## config.mk

```make
export PLATFORM = ihp-sg13g2
export DESIGN_NAME = miss_buffer
export DESIGN_NICKNAME = d
export VERILOG_FILES = /design/src/rtl/miss_buf_pkg.sv /design/src/rtl/miss_buf_fifo.sv /design/src/rtl/miss_buffer.sv
export SDC_FILE = /design/constraint.sdc
export NUM_CORES = 1
export LEC_CHECK = 0
export ABC_AREA = 1
export BUFFER_PORTS_ARGS = -buffer_cell sg13g2_buf_2
export CAP_MARGIN = 10
export CORE_ASPECT_RATIO = 0.75
export CORE_MARGIN = 18
export CORE_UTILIZATION = 40
export CTS_BUF_LIST = sg13g2_buf_8
export DETAILED_ROUTE_END_ITERATION = 7
export HOLD_SLACK_MARGIN = 0.08
export SYNTH_ARGS = -nofsm -noshare
export SYNTH_HDL_FRONTEND = slang
export SYNTH_SLANG_ARGS = --single-unit
```

## constraint.sdc

```tcl
create_clock -name clk -period 2.4 [get_ports clk]
set_clock_uncertainty 0.2 [all_clocks]
set_input_delay 0.12 -clock clk [delete_from_list [all_inputs] [get_ports clk]]
set_output_delay 0.12 -clock clk [all_outputs]
set_load 0.05 [all_outputs]
```

## src/rtl/miss_buf_pkg.sv

```systemverilog
// miss_buf_pkg
//   Shared definitions for the L1_D miss buffer: default width constants,
//   the controller state enum and the queued request entry.
//   The entry address field is sized to the default address width; a
//   miss_buffer instance with a narrower ADDR_W zero-extends into it.
package miss_buf_pkg;

    localparam int MB_DEPTH  = 4;
    localparam int MB_ADDR_W = 64;
    localparam int MB_LINE_W = 128;
    localparam int MB_DATA_W = 64;
    localparam int MB_SIZE_W = 3;

    typedef enum logic [1:0] {
        IDLE     = 2'd0,
        ISSUE    = 2'd1,
        WAIT_RSP = 2'd2
    } mb_state_e;

    typedef struct packed {
        logic                 we;
        logic [MB_ADDR_W-1:0] addr;
        logic [MB_DATA_W-1:0] wdata;
        logic [MB_SIZE_W-1:0] size;
        logic                 clf;
    } mb_entry_t;

    // Only plain reads expect a fill back; writes and line flushes are posted.
    function automatic logic mb_is_read(input mb_entry_t e);
        return !e.we && !e.clf;
    endfunction

endpackage

```

## src/rtl/miss_buf_fifo.sv

```systemverilog
// miss_buf_fifo
//   Circular FIFO of miss-buffer entries with registered pointers and count.
//   Ports:
//     clk, rst_n      clock and synchronous active-low reset
//     push, push_data write push_data at the tail (ignored when full)
//     pop             drop the head entry (ignored when empty)
//     head            current head entry (don't-care when empty)
//     full, empty     occupancy flags
//     count           number of stored entries, 0..DEPTH
module miss_buf_fifo
    import miss_buf_pkg::*;
#(
    parameter int DEPTH = MB_DEPTH
) (
    input  logic                     clk,
    input  logic                     rst_n,
    input  logic                     push,
    input  mb_entry_t                push_data,
    input  logic                     pop,
    output mb_entry_t                head,
    output logic                     full,
    output logic                     empty,
    output logic [$clog2(DEPTH):0]   count
);

    localparam int PTR_W = $clog2(DEPTH);
    localparam int CNT_W = PTR_W + 1;

    mb_entry_t        mem [DEPTH];
    logic [PTR_W-1:0] wr_ptr;
    logic [PTR_W-1:0] rd_ptr;
    logic [CNT_W-1:0] count_q;
    logic             push_ok;
    logic             pop_ok;

    assign full    = (count_q == CNT_W'(DEPTH));
    assign empty   = (count_q == '0);
    assign count   = count_q;
    assign head    = mem[rd_ptr];
    assign push_ok = push && !full;
    assign pop_ok  = pop && !empty;

    // DEPTH is a power of two, so the pointers wrap by plain overflow.
    always_ff @(posedge clk) begin
        if (!rst_n) begin
            wr_ptr  <= '0;
            rd_ptr  <= '0;
            count_q <= '0;
        end else begin
            if (push_ok) begin
                wr_ptr <= wr_ptr + 1'b1;
            end
            if (pop_ok) begin
                rd_ptr <= rd_ptr + 1'b1;
            end
            case ({push_ok, pop_ok})
                2'b10:   count_q <= count_q + 1'b1;
                2'b01:   count_q <= count_q - 1'b1;
                default: count_q <= count_q;
            endcase
        end
    end

    // Storage needs no reset: the count alone decides which slots are live.
    always_ff @(posedge clk) begin
        if (push_ok) begin
            mem[wr_ptr] <= push_data;
        end
    end

endmodule

```

## src/rtl/miss_buffer.sv

```systemverilog
// miss_buffer
//   Queues L1_D miss/forward requests and issues them to L2 in order, with at
//   most one read outstanding. Read fills are registered and returned to L1_D
//   as a one-cycle rsp_valid pulse; writes and cache-line flushes are posted.
//   Ports:
//     clk, rst_n                         clock, synchronous active-low reset
//     req_valid/req_ready                L1_D request handshake
//     req_we, req_addr, req_wdata,
//     req_size, req_clf                  request payload
//     rsp_valid, rsp_data                read fill back to L1_D
//     l2_valid/l2_ready                  L2 request handshake
//     l2_we, l2_addr, l2_wdata,
//     l2_size, l2_clf                    head-of-queue payload to L2
//     l2_rsp_valid, l2_rsp_data          L2 read response
//     stat_reads, stat_writes, stat_full optional event counters
//   Optional feature: define MISS_BUF_STATS_EN to add the stat_* counters.
module miss_buffer
    import miss_buf_pkg::*;
#(
    parameter int DEPTH  = MB_DEPTH,
    parameter int ADDR_W = MB_ADDR_W,
    parameter int LINE_W = MB_LINE_W
) (
    input  logic              clk,
    input  logic              rst_n,
    input  logic              req_valid,
    output logic              req_ready,
    input  logic              req_we,
    input  logic [ADDR_W-1:0] req_addr,
    input  logic [63:0]       req_wdata,
    input  logic [2:0]        req_size,
    input  logic              req_clf,
    output logic              rsp_valid,
    output logic [LINE_W-1:0] rsp_data,
    output logic              l2_valid,
    input  logic              l2_ready,
    output logic              l2_we,
    output logic [ADDR_W-1:0] l2_addr,
    output logic [63:0]       l2_wdata,
    output logic [2:0]        l2_size,
    output logic              l2_clf,
`ifdef MISS_BUF_STATS_EN
    output logic [31:0]       stat_reads,
    output logic [31:0]       stat_writes,
    output logic [31:0]       stat_full,
`endif
    input  logic              l2_rsp_valid,
    input  logic [LINE_W-1:0] l2_rsp_data
);

    localparam int CNT_W = $clog2(DEPTH) + 1;

    mb_state_e        state_q;
    mb_state_e        state_d;
    mb_entry_t        push_entry;
    mb_entry_t        head;
    logic             full;
    logic             empty;
    logic [CNT_W-1:0] count;
    logic             push;
    logic             pop;
    logic             rsp_take;

    assign req_ready = !full;
    assign push      = req_valid && req_ready;
    assign l2_valid  = (state_q == ISSUE);
    assign pop       = l2_valid && l2_ready;
    assign rsp_take  = (state_q == WAIT_RSP) && l2_rsp_valid;

    always_comb begin
        push_entry       = '0;
        push_entry.we    = req_we;
        push_entry.addr  = MB_ADDR_W'(req_addr);
        push_entry.wdata = req_wdata;
        push_entry.size  = req_size;
        push_entry.clf   = req_clf;
    end

    assign l2_we    = head.we;
    assign l2_addr  = head.addr[ADDR_W-1:0];
    assign l2_wdata = head.wdata;
    assign l2_size  = head.size;
    assign l2_clf   = head.clf;

    miss_buf_fifo #(
        .DEPTH(DEPTH)
    ) u_fifo (
        .clk       (clk),
        .rst_n     (rst_n),
        .push      (push),
        .push_data (push_entry),
        .pop       (pop),
        .head      (head),
        .full      (full),
        .empty     (empty),
        .count     (count)
    );

    // After a non-read pop we stay in ISSUE if anything is left, counting a
    // push landing on the same edge; otherwise the queue is drained.
    always_comb begin
        state_d = state_q;
        case (state_q)
            IDLE: begin
                if (!empty) begin
                    state_d = ISSUE;
                end
            end
            ISSUE: begin
                if (l2_ready) begin
                    if (mb_is_read(head)) begin
                        state_d = WAIT_RSP;
                    end else if ((count != CNT_W'(1)) || push) begin
                        state_d = ISSUE;
                    end else begin
                        state_d = IDLE;
                    end
                end
            end
            WAIT_RSP: begin
                if (l2_rsp_valid) begin
                    state_d = empty ? IDLE : ISSUE;
                end
            end
            default: state_d = IDLE;
        endcase
    end

    // Reset drops any outstanding read, so a late L2 response lands in IDLE
    // and is ignored.
    always_ff @(posedge clk) begin
        if (!rst_n) begin
            state_q   <= IDLE;
            rsp_valid <= 1'b0;
            rsp_data  <= '0;
        end else begin
            state_q   <= state_d;
            rsp_valid <= rsp_take;
            if (rsp_take) begin
                rsp_data <= l2_rsp_data;
            end
        end
    end

`ifdef MISS_BUF_STATS_EN
    // Counters wrap naturally at 2^32.
    always_ff @(posedge clk) begin
        if (!rst_n) begin
            stat_reads  <= '0;
            stat_writes <= '0;
            stat_full   <= '0;
        end else begin
            if (push && !req_we && !req_clf) begin
                stat_reads <= stat_reads + 32'd1;
            end
            if (push && (req_we || req_clf)) begin
                stat_writes <= stat_writes + 32'd1;
            end
            if (full) begin
                stat_full <= stat_full + 32'd1;
            end
        end
    end
`endif

endmodule

```

==> impl_results.md, run 1 <==
- Status: complete, but fails checks
- Failing checks: max-fanout violations
- Cell Area, Synth: between 0.05 and 0.06 mm2
- CP Capture Type: flop
- Worst skew pair latency: 0.39 ns
- Slew @ Worst Pin: slightly above 0.3 ns
- Final Hold Viols: 0
- Crit path required time: 2.48 ns
- Count of cell types in the netlist: 23
- Longest Clk Path Bufs: 3
- GRT Overall Usage: 10.1%
- Min-Delay Path Depth: 2
- Synth Area per Inst: 17.5 um2
- Slew HR: 87.6%
- Seq cells post-synth: 672
- Maximum Capacitance Violations: 0
- 1st-pass router iterations: 5
- CTS root buffer: buf_8
- Max-fanout violation count: 1
- Site Rows: 86
- Number of port buffers: 529
- Leak Pwr: between 4000 and 5000 nW
- DR vias: 27.9k
- Die X: about 470 um
- Full die area: 0.172 mm2
- Layout cell share with drive strength beyond 1: between 10% and 20%
- Pwr dens: 445 mW/mm2
- Startpoint types: flop
- CTS clk-pin slew, worst paths: 0.04 ns
- Reg2Reg Launch Point: state_q[1]
- Final Max Tran Viols: 0
- Initial antenna violation count: 0
- CTS sink cnt: 672
- Final total power: between 30 and 40 mW
- # Taps: 0
- Drt total wl: roughly 140 mm
- IO Count: 530
- Syn Inst Count: 3,261
- Critical path origin: state_q[1]
- Hold Crit Start: rsp_data[28]
- Largest net degree at the start of global routing: 17
- Arr. time, crit path: 2.31 ns
- Core Footprint: 0.142 mm2
- Final TNS setup: 0 ns
- Residual DRC: 0
- CTS H-tree depth: 4
- Drt first-iter violations: 1,405
- Finish-stage setup viols: 0
- CP Max Fanout: 8
- Starting Density: 40.3%
- Drt via density: 5.36
- Final worst-path cycle share: 93.2%
- Peak VDD IR: 0.0157 V
- Post-layout util: 53.4%
- Global placer's final weighted congestion: 0.581
- Fmax: 0.447 GHz
- Remaining antenna violation count after routing: 0
- Commonest cells after routing, fill and taps aside: dfrbpq_1, tiehi, o21ai_1, nand2_1, buf_2
- Seq/Total Area, Yosys: 57.6%
- Height of the die: 363 um
- Area growth syn-to-layout: 32.4%
- Number of global-route vias before repair: 28.7k
- Tmin final: 2.24 ns
- Worst R2R Path Depth: 9
- Ys Warns: 1
- WL per Instance: about 26 um
- Global-route wire length before repair: 204 mm
- Num CTS Buffers: 101
- N_diodes: 0
- GRT overflow: 0
- RSZ-0062 raised after global routing: false
- CTS tree: built
- WS Path Type: flop to flop
- Worst hold path type: flop to flop
- Post-layout net count: 5,459
- HPWL after detailed placement: 96.7 mm
synthesized netlist by cell type:
library cell / count / area share (%)
dfrbpq_1: 672 / 58
o21ai_1: 664 / 11
nand2_1: 646 / 8.2
a21oi_1: 399 / 6.3
inv_1: 282 / 2.7
nand2_2: 174 / 3.3
a22oi_1: 132 / 2.5
buf_2: 67 / 1.1
buf_8: 67 / 2.8
buf_1: 57 / 0.72
buf_16: 38 / 3.0
buf_4: 27 / 0.69
nor2_1: 10 / 0.13
nand3_1: 9 / 0.14
nor3_1: 6 / 0.095
nor2_2: 3 / 0.057
nor2b_1: 2 / 0.032
a21oi_2: 1 / 0.025
inv_2: 1 / 0.013
nand2b_1: 1 / 0.016
nor3_2: 1 / 0.029
tiehi: 1 / 0.013
xnor2_1: 1 / 0.025
per-layer routing:
| layer | GRT usage (%) | wire length [um] | vias to the layer above |
|---|---|---|---|
| Metal3 | 16.4 | 60200 | 710 |
| Metal1 | - | - | 14564 |
| Metal4 | 0.914 | 6720 | 6 |
| Metal5 | 0 | 10 | - |
| Metal2 | 23.6 | 69300 | 12614 |
worst paths after layout:
kind,endpoint,slack [ns]
hold / removal,rsp_data[28],0.09
setup reg to reg,rsp_data[74],0.16
setup / recovery,rsp_data[74],0.16
hold reg to reg,rsp_data[28],0.09
per-stage QoR:
step	std cells	setup WS [ns]	instance area, um2	hold slack, ns
after detailed placement	4615	0.486	65300	0.0773
after global placement	4614	0.604	65300	0.0749
after floorplan	3932	0.992	62000	0.0609
after global routing	5203	0.00369	75700	0.0836
final	5203	0.164	75700	0.0857
after CTS	5202	0.129	75700	0.0808
kinds of logic (layout without fill, tap and decap cells):
family / Yosys count / count (layout) / share of synthesized area, %
other: 1 / 672 / 0.0127
AND/OR/NAND/NOR: 852 / 852 / 12.0
flip-flops: 672 / 672 / 57.6
XOR/XNOR: 1 / 1 / 0.0254
AO/OA/AOI/OAI: 1196 / 1196 / 19.4
buffers and inverters: 539 / 1810 / 11.0
sequential cells by signal (all words and copies together), names as in the netlist, named ones only:
| name | count |
|---|---|
| u_fifo.mem | 532 |
| rsp_data | 128 |
| u_fifo.count | 3 |
| state_q | 2 |
| u_fifo.rd_ptr | 2 |
| u_fifo.wr_ptr | 2 |
| rsp_valid | 1 |
where the power goes:
group	internal [mW]	switching, mW
clock	3.46	2.90
sequential	19.3	1.26
combinational	2.55	4.21
total	25.3	8.38
critical path: stages (launching register included):
cell,delay [ns]
dfrbpq_1,0.20
inv_1,0.07
nor2_1,0.13
nand2_2,0.21
buf_1,0.19
buf_1,0.15
o21ai_1,0.11
dlygate4sd3_1,0.41
a21oi_1,0.04
dlygate4sd3_1,0.41
timing repair:
item                                    in CTS  in global routing
endpoints found under the setup margin       0                  9
hold endpoints to repair                   671                  2
hold buffers                               474                  1
setup buffers                                0                  0
resized for setup                            0                  2
final cells by class:
cell class	instances	area (um2)
Fill cell	7652	66000
Tie cell	672	4880
Inverter	283	1540
Timing Repair Buffer	1414	15700
Multi-Input combinational cell	2049	18000
Sequential cell	672	32900
Clock buffer	113	2670
No activity file was read; power rests on OpenSTA's default activity.
==> run 2, diff against run 1 <==
- CELL_PAD_IN_SITES_DETAIL_PLACEMENT: default -> 0
- CELL_PAD_IN_SITES_GLOBAL_PLACEMENT: default -> 1
- PLACE_DENSITY_LB_ADDON: default -> 0.1
==> impl_results.md, run 2 (synthesis gave the netlist of run 1 again) <==
- Slew HR: 88.2% (+0.55 points)
- Slew @ Worst Pin: 0.297 ns (-0.0137 ns)
- Longest Clk Path Bufs: 3 (unchanged)
- DR vias: 27.0k (-3.2%)
- P_int: 25.3 mW (about the same)
- Startpoint types: flop
- Maximum Capacitance Violations: 0 (unchanged)
- CTS sink cnt: 672 (unchanged)
- Final worst-path cycle share: 92.0% (-1.2 points)
- CTS clk-pin slew, worst paths: 0.03 ns (about the same)
- Area of the multi-input gates: 0.0180 mm2 (unchanged)
- WL per Instance: 25.4 um (-2.8%)
- Commonest non-fill, non-tap cell in the layout: tiehi
- Remaining antenna violation count after routing: 0 (unchanged)
- CTS root buffer: buf_8
- N_diodes: 0 (unchanged)
- Reg power frac: 60.9% (-0.2 points)
- CTS tree: built
- Metal4 routed WL: 2.19 mm (-67%)
- Worst hold path type: flop to flop
- Max-fanout violation count: 1 (unchanged)
- Number of port buffers: 529 (unchanged)
- Fill count: 7,965 (+4.1%)
- Number of global-route vias before repair: 28.7k (+0.049%)
- Finish-stage setup viols: 0 (unchanged)
- RSZ-0062 raised after global routing: false
- Num CTS Buffers: 101 (unchanged)
- Most flops, register: u_fifo.mem
- Largest register FFs: 532 (unchanged)
- Pwr dens: 443 mW/mm2 (-0.60%)
- Final hold slack: 0.0840 ns (-0.00175 ns)
- Post-layout net count: 5,475 (+0.29%)
- Final Hold Viols: 0 (unchanged)
- Storage cell area: 0.0329 mm2 (about the same)
- HPWL after detailed placement: 101 mm (+4.0%)
- Drt first-iter violations: 1,069 (-24%)
- Site Rows: 86 (unchanged)
- Initial antenna violation count: 0 (unchanged)
- Worst skew pair latency: 0.39 ns (about the same)
- CTS H-tree depth: 4 (unchanged)
- Status: complete, but fails checks
- Final TNS setup: 0 ns (unchanged)
- GRT overflow: 0 (unchanged)
- Net Switching: 8.30 mW (-0.87%)
- Switching part of the total: 24.7% (-0.18 points)
- Residual DRC: 0 (unchanged)
- # Taps: 0 (unchanged)
- Metal2 Wirelength: 67.0 mm (-3.2%)
- Global-route wire length before repair: 198 mm (-2.9%)
- Final Max Tran Viols: 0 (unchanged)
- Crit path required time: 2.47 ns (about the same)
- Height of the die: 363 um (unchanged)
- Commonest cells after routing, fill and taps aside: tiehi, dfrbpq_1, o21ai_1, nand2_1, buf_2
- Global placer's final weighted congestion: 0.595 (+2.5%)
- Clk pwr share: 18.9% (about the same)
- Arr. time, crit path: 2.28 ns (-0.03 ns)
- GRT Overall Usage: 9.80% (-0.26 points)
- WS Path Type: flop to flop
- Core Footprint: 0.142 mm2 (unchanged)
- Metal3 wire len: 63.6 mm (+5.6%)
- Drt total wl: 133 mm (-2.5%)
- Largest net degree at the start of global routing: 17 (unchanged)
- Failing checks: max-fanout violations
- 1st-pass router iterations: 4 (-1)
- Critical-path top delay cell: dlygate4sd3_1
- CP peak stage delay: 0.39 ns (-0.02 ns)
- Drt via density: 5.17 (-3.5%)
- Tmin final: 2.21 ns (-0.0286 ns)
- Die X: 473 um (unchanged)
- Peak VDD IR: 0.0140 V (-11%)
- Starting Density: 40.3% (unchanged)
- CP Max Fanout: 8 (unchanged)
- IO Count: 530 (unchanged)
- Layout cell share with drive strength beyond 1: 16.4% (-0.13 points)
- Comb power frac: 20.2% (about the same)
- Area growth syn-to-layout: 33.0%
- Crit-path cells: inv_1 > nor2_1 > nand2_2 > buf_2 > buf_1 > buf_1 > o21ai_1 > dlygate4sd3_1 > a21oi_1 > dlygate4sd3_1
- Full die area: 0.172 mm2 (unchanged)
- Fmax: 0.453 GHz (+1.3%)
- Leak Pwr: 4590 nW (-1.6%)
- CP Capture Type: flop
-- run 2: changes by cell type in the layout (fill, tap and decap cells not counted) --
cell           before  now
buf_1             371  366
buf_2             556  553
buf_4               7    5
dfrbpq_1          672  671
dfrbpq_2            0    1
dlygate4sd3_1     475  501
-- run 2: worst paths after layout --
path         slack, ns            end     startpoint  depth (start not counted)
max               0.19   rsp_data[11]     state_q[1]                         10
max reg2reg       0.19   rsp_data[11]     state_q[1]                         10
min               0.08  rsp_data[101]  rsp_data[101]                          2
min reg2reg       0.08  rsp_data[101]  rsp_data[101]                          2
-- run 2: worst max-delay path: cells and delay by family (launching register included) --
kind            cells  cell delay [ns]
simple gates        2             0.26
buf+inv             6             1.31
compound gates      2             0.14
flops               1             0.19
-- run 2: power groups by stage --
stage	Clock, mW	Sequential, mW	Combinational (mW)
floorplan	0	20.4	4.60
global placement	0	20.7	6.20
detailed placement	0	20.7	6.28
CTS	6.51	20.5	6.80
global route	6.91	20.7	7.49
finish	6.38	20.5	6.79
-- run 2: area by class of cell --
class,instances,share of cell area [%]
multi-input cells,2049,23.6
inverters,283,2.03
repair buffers,1430,21.1
tie cells,672,6.41
flip-flops and latches,672,43.3
clock buffers,113,3.51
-- run 2: repair_timing --
action | in CTS | in global routing
gates resized for setup | 1 | 4
endpoints found under the hold margin | 672 | 31
endpoints found under the setup margin | 4 | 26
setup buffers | 0 | 2
hold buffers | 482 | 19
pin swaps | 0 | 1
-- run 2: per-layer routing --
metal | GRT usage, % | vias to the layer above | part of all wire, %
Metal1 | - | 14609 | -
Metal2 | 21.9 | 12070 | 50
Metal3 | 17.6 | 316 | 48
Metal4 | 0.107 | 0 | 1.6
Metal5 | 0 | - | 0
-- run 2: stage by stage --
step,instances,utilization (%),instance area [um2],setup WS (ns),power [mW]
finish,5219,53.7,76000,0.193,33.7
global route,5219,53.7,76000,0.00494,35.1
CTS,5198,53.4,75700,0.00472,33.8
detailed placement,4603,46.0,65200,0.468,26.9
global placement,4603,46.0,65200,0.513,26.9
floorplan,3932,-,62000,0.992,25.0
==> run 3, diff against run 2 <==
- REMOVE_ABC_BUFFERS: default -> 1
==> impl_results.md, run 3 (synthesis gave the netlist of run 1 again) <==
- RSZ-0062 raised after global routing: false
- Leak Pwr: 4580 nW (-0.30%)
- CTS sink cnt: 672 (unchanged)
- Final Max Tran Viols: 0 (unchanged)
- Slew @ Worst Pin: 0.270 ns (-0.0274 ns)
- Worst reg2reg setup slack: 0.25 ns (+0.05 ns)
- Maximum Capacitance Violations: 0 (unchanged)
- Fmax: 0.464 GHz (+2.5%)
- Residual DRC: 0 (unchanged)
- Longest Clk Path Bufs: 3 (unchanged)
- Setup Buffers After CTS: 0 (unchanged)
- # Taps: 0 (unchanged)
- Site Rows: 86 (unchanged)
- Final hold slack: 0.0838 ns (-0.000163 ns)
- Global-route wire length before repair: 195 mm (-1.4%)
- Max-fanout violation count: 1 (unchanged)
- GRT overflow: 0 (unchanged)
- Area growth syn-to-layout: 33.6%
- Failing checks: max-fanout violations
- Layout cell share with drive strength beyond 1: 16.5% (+0.096 points)
- Commonest non-fill, non-tap cell in the layout: tiehi
- Hold Crit Start: rsp_data[5]
- Global placer's final weighted congestion: 0.511 (-14%)
- CTS clk-pin slew, worst paths: 0.04 ns (about the same)
- Status: complete, but fails checks
- Height of the die: 363 um (unchanged)
- Worst R2R Path Depth: 10 (unchanged)
- N_diodes: 0 (unchanged)
- Drt total wl: 132 mm (-0.23%)
- Final worst slack: 0.246 ns (+0.0533 ns)
- Crit path required time: 2.48 ns (about the same)
- CTS root buffer: buf_8
- Reg2Reg Launch Point: state_q[1]
- IO Count: 530 (unchanged)
- Peak VDD IR: 0.0288 V (+110%)
- Final Hold Viols: 0 (unchanged)
- CP Capture Type: flop
- Largest net degree at the start of global routing: 17 (unchanged)
- Full die area: 0.172 mm2 (unchanged)
- Drt first-iter violations: 1,041 (-2.6%)
- Startpoint types: flop
- Worst skew pair latency: 0.40 ns (about the same)
- Finish-stage setup viols: 0 (unchanged)
- Final TNS setup: 0 ns (unchanged)
- WL per Instance: 25.3 um (-0.68%)
- WS Path Type: flop to flop
- Placed insts: 4,620 (+0.37%)
- Remaining antenna violation count after routing: 0 (unchanged)
- Starting Density: 40.3% (unchanged)
- Die X: 473 um (unchanged)
- Worst Hold Endpoint: rsp_data[5]
- Num CTS Buffers: 101 (unchanged)
- Drt via density: 5.21 (+0.79%)
- Post-layout net count: 5,499 (+0.44%)
- Commonest cells after routing, fill and taps aside: tiehi, dfrbpq_1, o21ai_1, nand2_1, buf_2
- 1st-pass router iterations: 5 (+1)
- Tmin final: 2.15 ns (-0.0533 ns)
- Arr. time, crit path: 2.23 ns (-0.05 ns)
- Worst hold path type: flop to flop
- Pre-CTS setup slack: 0.472 ns (+0.00472 ns)
- Pwr dens: 440 mW/mm2 (-0.56%)
- Layout Cells excl Fill: 5,243 (+0.46%)
- GRT Overall Usage: 9.66% (-0.14 points)
- Number of global-route vias before repair: 28.2k (-1.5%)
- Slew HR: 89.2% (+1.1 points)
- Largest register FFs: 532 (unchanged)
- DR vias: 27.3k (+1.3%)
- CTS tree: built
- HPWL after detailed placement: 99.6 mm (-0.96%)
- Initial antenna violation count: 0 (unchanged)
- Core Footprint: 0.142 mm2 (unchanged)
- CTS H-tree depth: 4 (unchanged)
- Most flops, register: u_fifo.mem
- Final worst-path cycle share: 89.8% (-2.2 points)
- FF-to-FF End: rsp_data[72]
- Final total power: 33.6 mW (-0.11%)
- Min-Delay Path Depth: 2 (unchanged)
- Number of port buffers: 529 (unchanged)
- CP Max Fanout: 8 (unchanged)
## run 3: cell count changes in the layout (fill, tap and decap cells not counted), sizes merged
cell,change
buf,+15
dlygate4sd3,+9
## run 3: area by class of cell
type                            instances  area, um2
Clock buffer                          113       2670
Fill cell                            7924      65300
Tie cell                              672       4880
Inverter                              283       1540
Sequential cell                       672      32900
Timing Repair Buffer                 1454      16400
Multi-Input combinational cell       2049      18000
## run 3: where the power goes
part / internal [mW] / switching, mW / total (mW)
Sequential: 19.3 / 1.17 / 20.5
Combinational: 2.57 / 4.18 / 6.75
Clock: 3.46 / 2.91 / 6.37
Total: 25.4 / 8.26 / 33.6
## run 3: how the worst max path moves through the flow
| stage | slack [ns] | from | depth (start not counted) | to |
|---|---|---|---|---|
| after floorplan | -4.95 | flop | 3 | l2_addr[0] |
| after global placement | 0.51 | flop | 7 | l2_wdata[3] |
| after detailed placement | 0.47 | flop | 7 | l2_wdata[38] |
| after CTS | 0.10 | flop | 7 | l2_wdata[38] |
| after global routing | 0.04 | flop | 7 | l2_wdata[38] |
| final | 0.25 | state_q[1] | 10 | rsp_data[72] |
## run 3: routing by layer
layer	global-route usage [%]	vias up	wire length, um
Metal1	-	14651	-
Metal2	22.4	12290	68900
Metal5	0	-	0
Metal3	16.5	393	59900
Metal4	0.255	0	3680
## run 3: critical path: stages, from the launching register on
cell and delay, ns:
dfrbpq_1 0.19, inv_1 0.07, nor2_1 0.13, nand2_1 0.10
buf_8 0.12, buf_1 0.13, buf_1 0.16, o21ai_1 0.10
dlygate4sd3_1 0.39, a21oi_1 0.04, dlygate4sd3_1 0.39
## run 3: through the flow
step                area (um2)  util (%)
global placement         65400      46.1
finish                   76400      53.9
CTS                      75700      53.5
global route             76400      53.9
detailed placement       65400      46.1
floorplan                57300         -
## run 3: timing repair
action,4_1_cts,5_1_grt
setup endpoints to repair,1,3
hold buffers,472,38
gates resized for setup,1,2
pin swaps,0,0
hold endpoints to repair,672,87
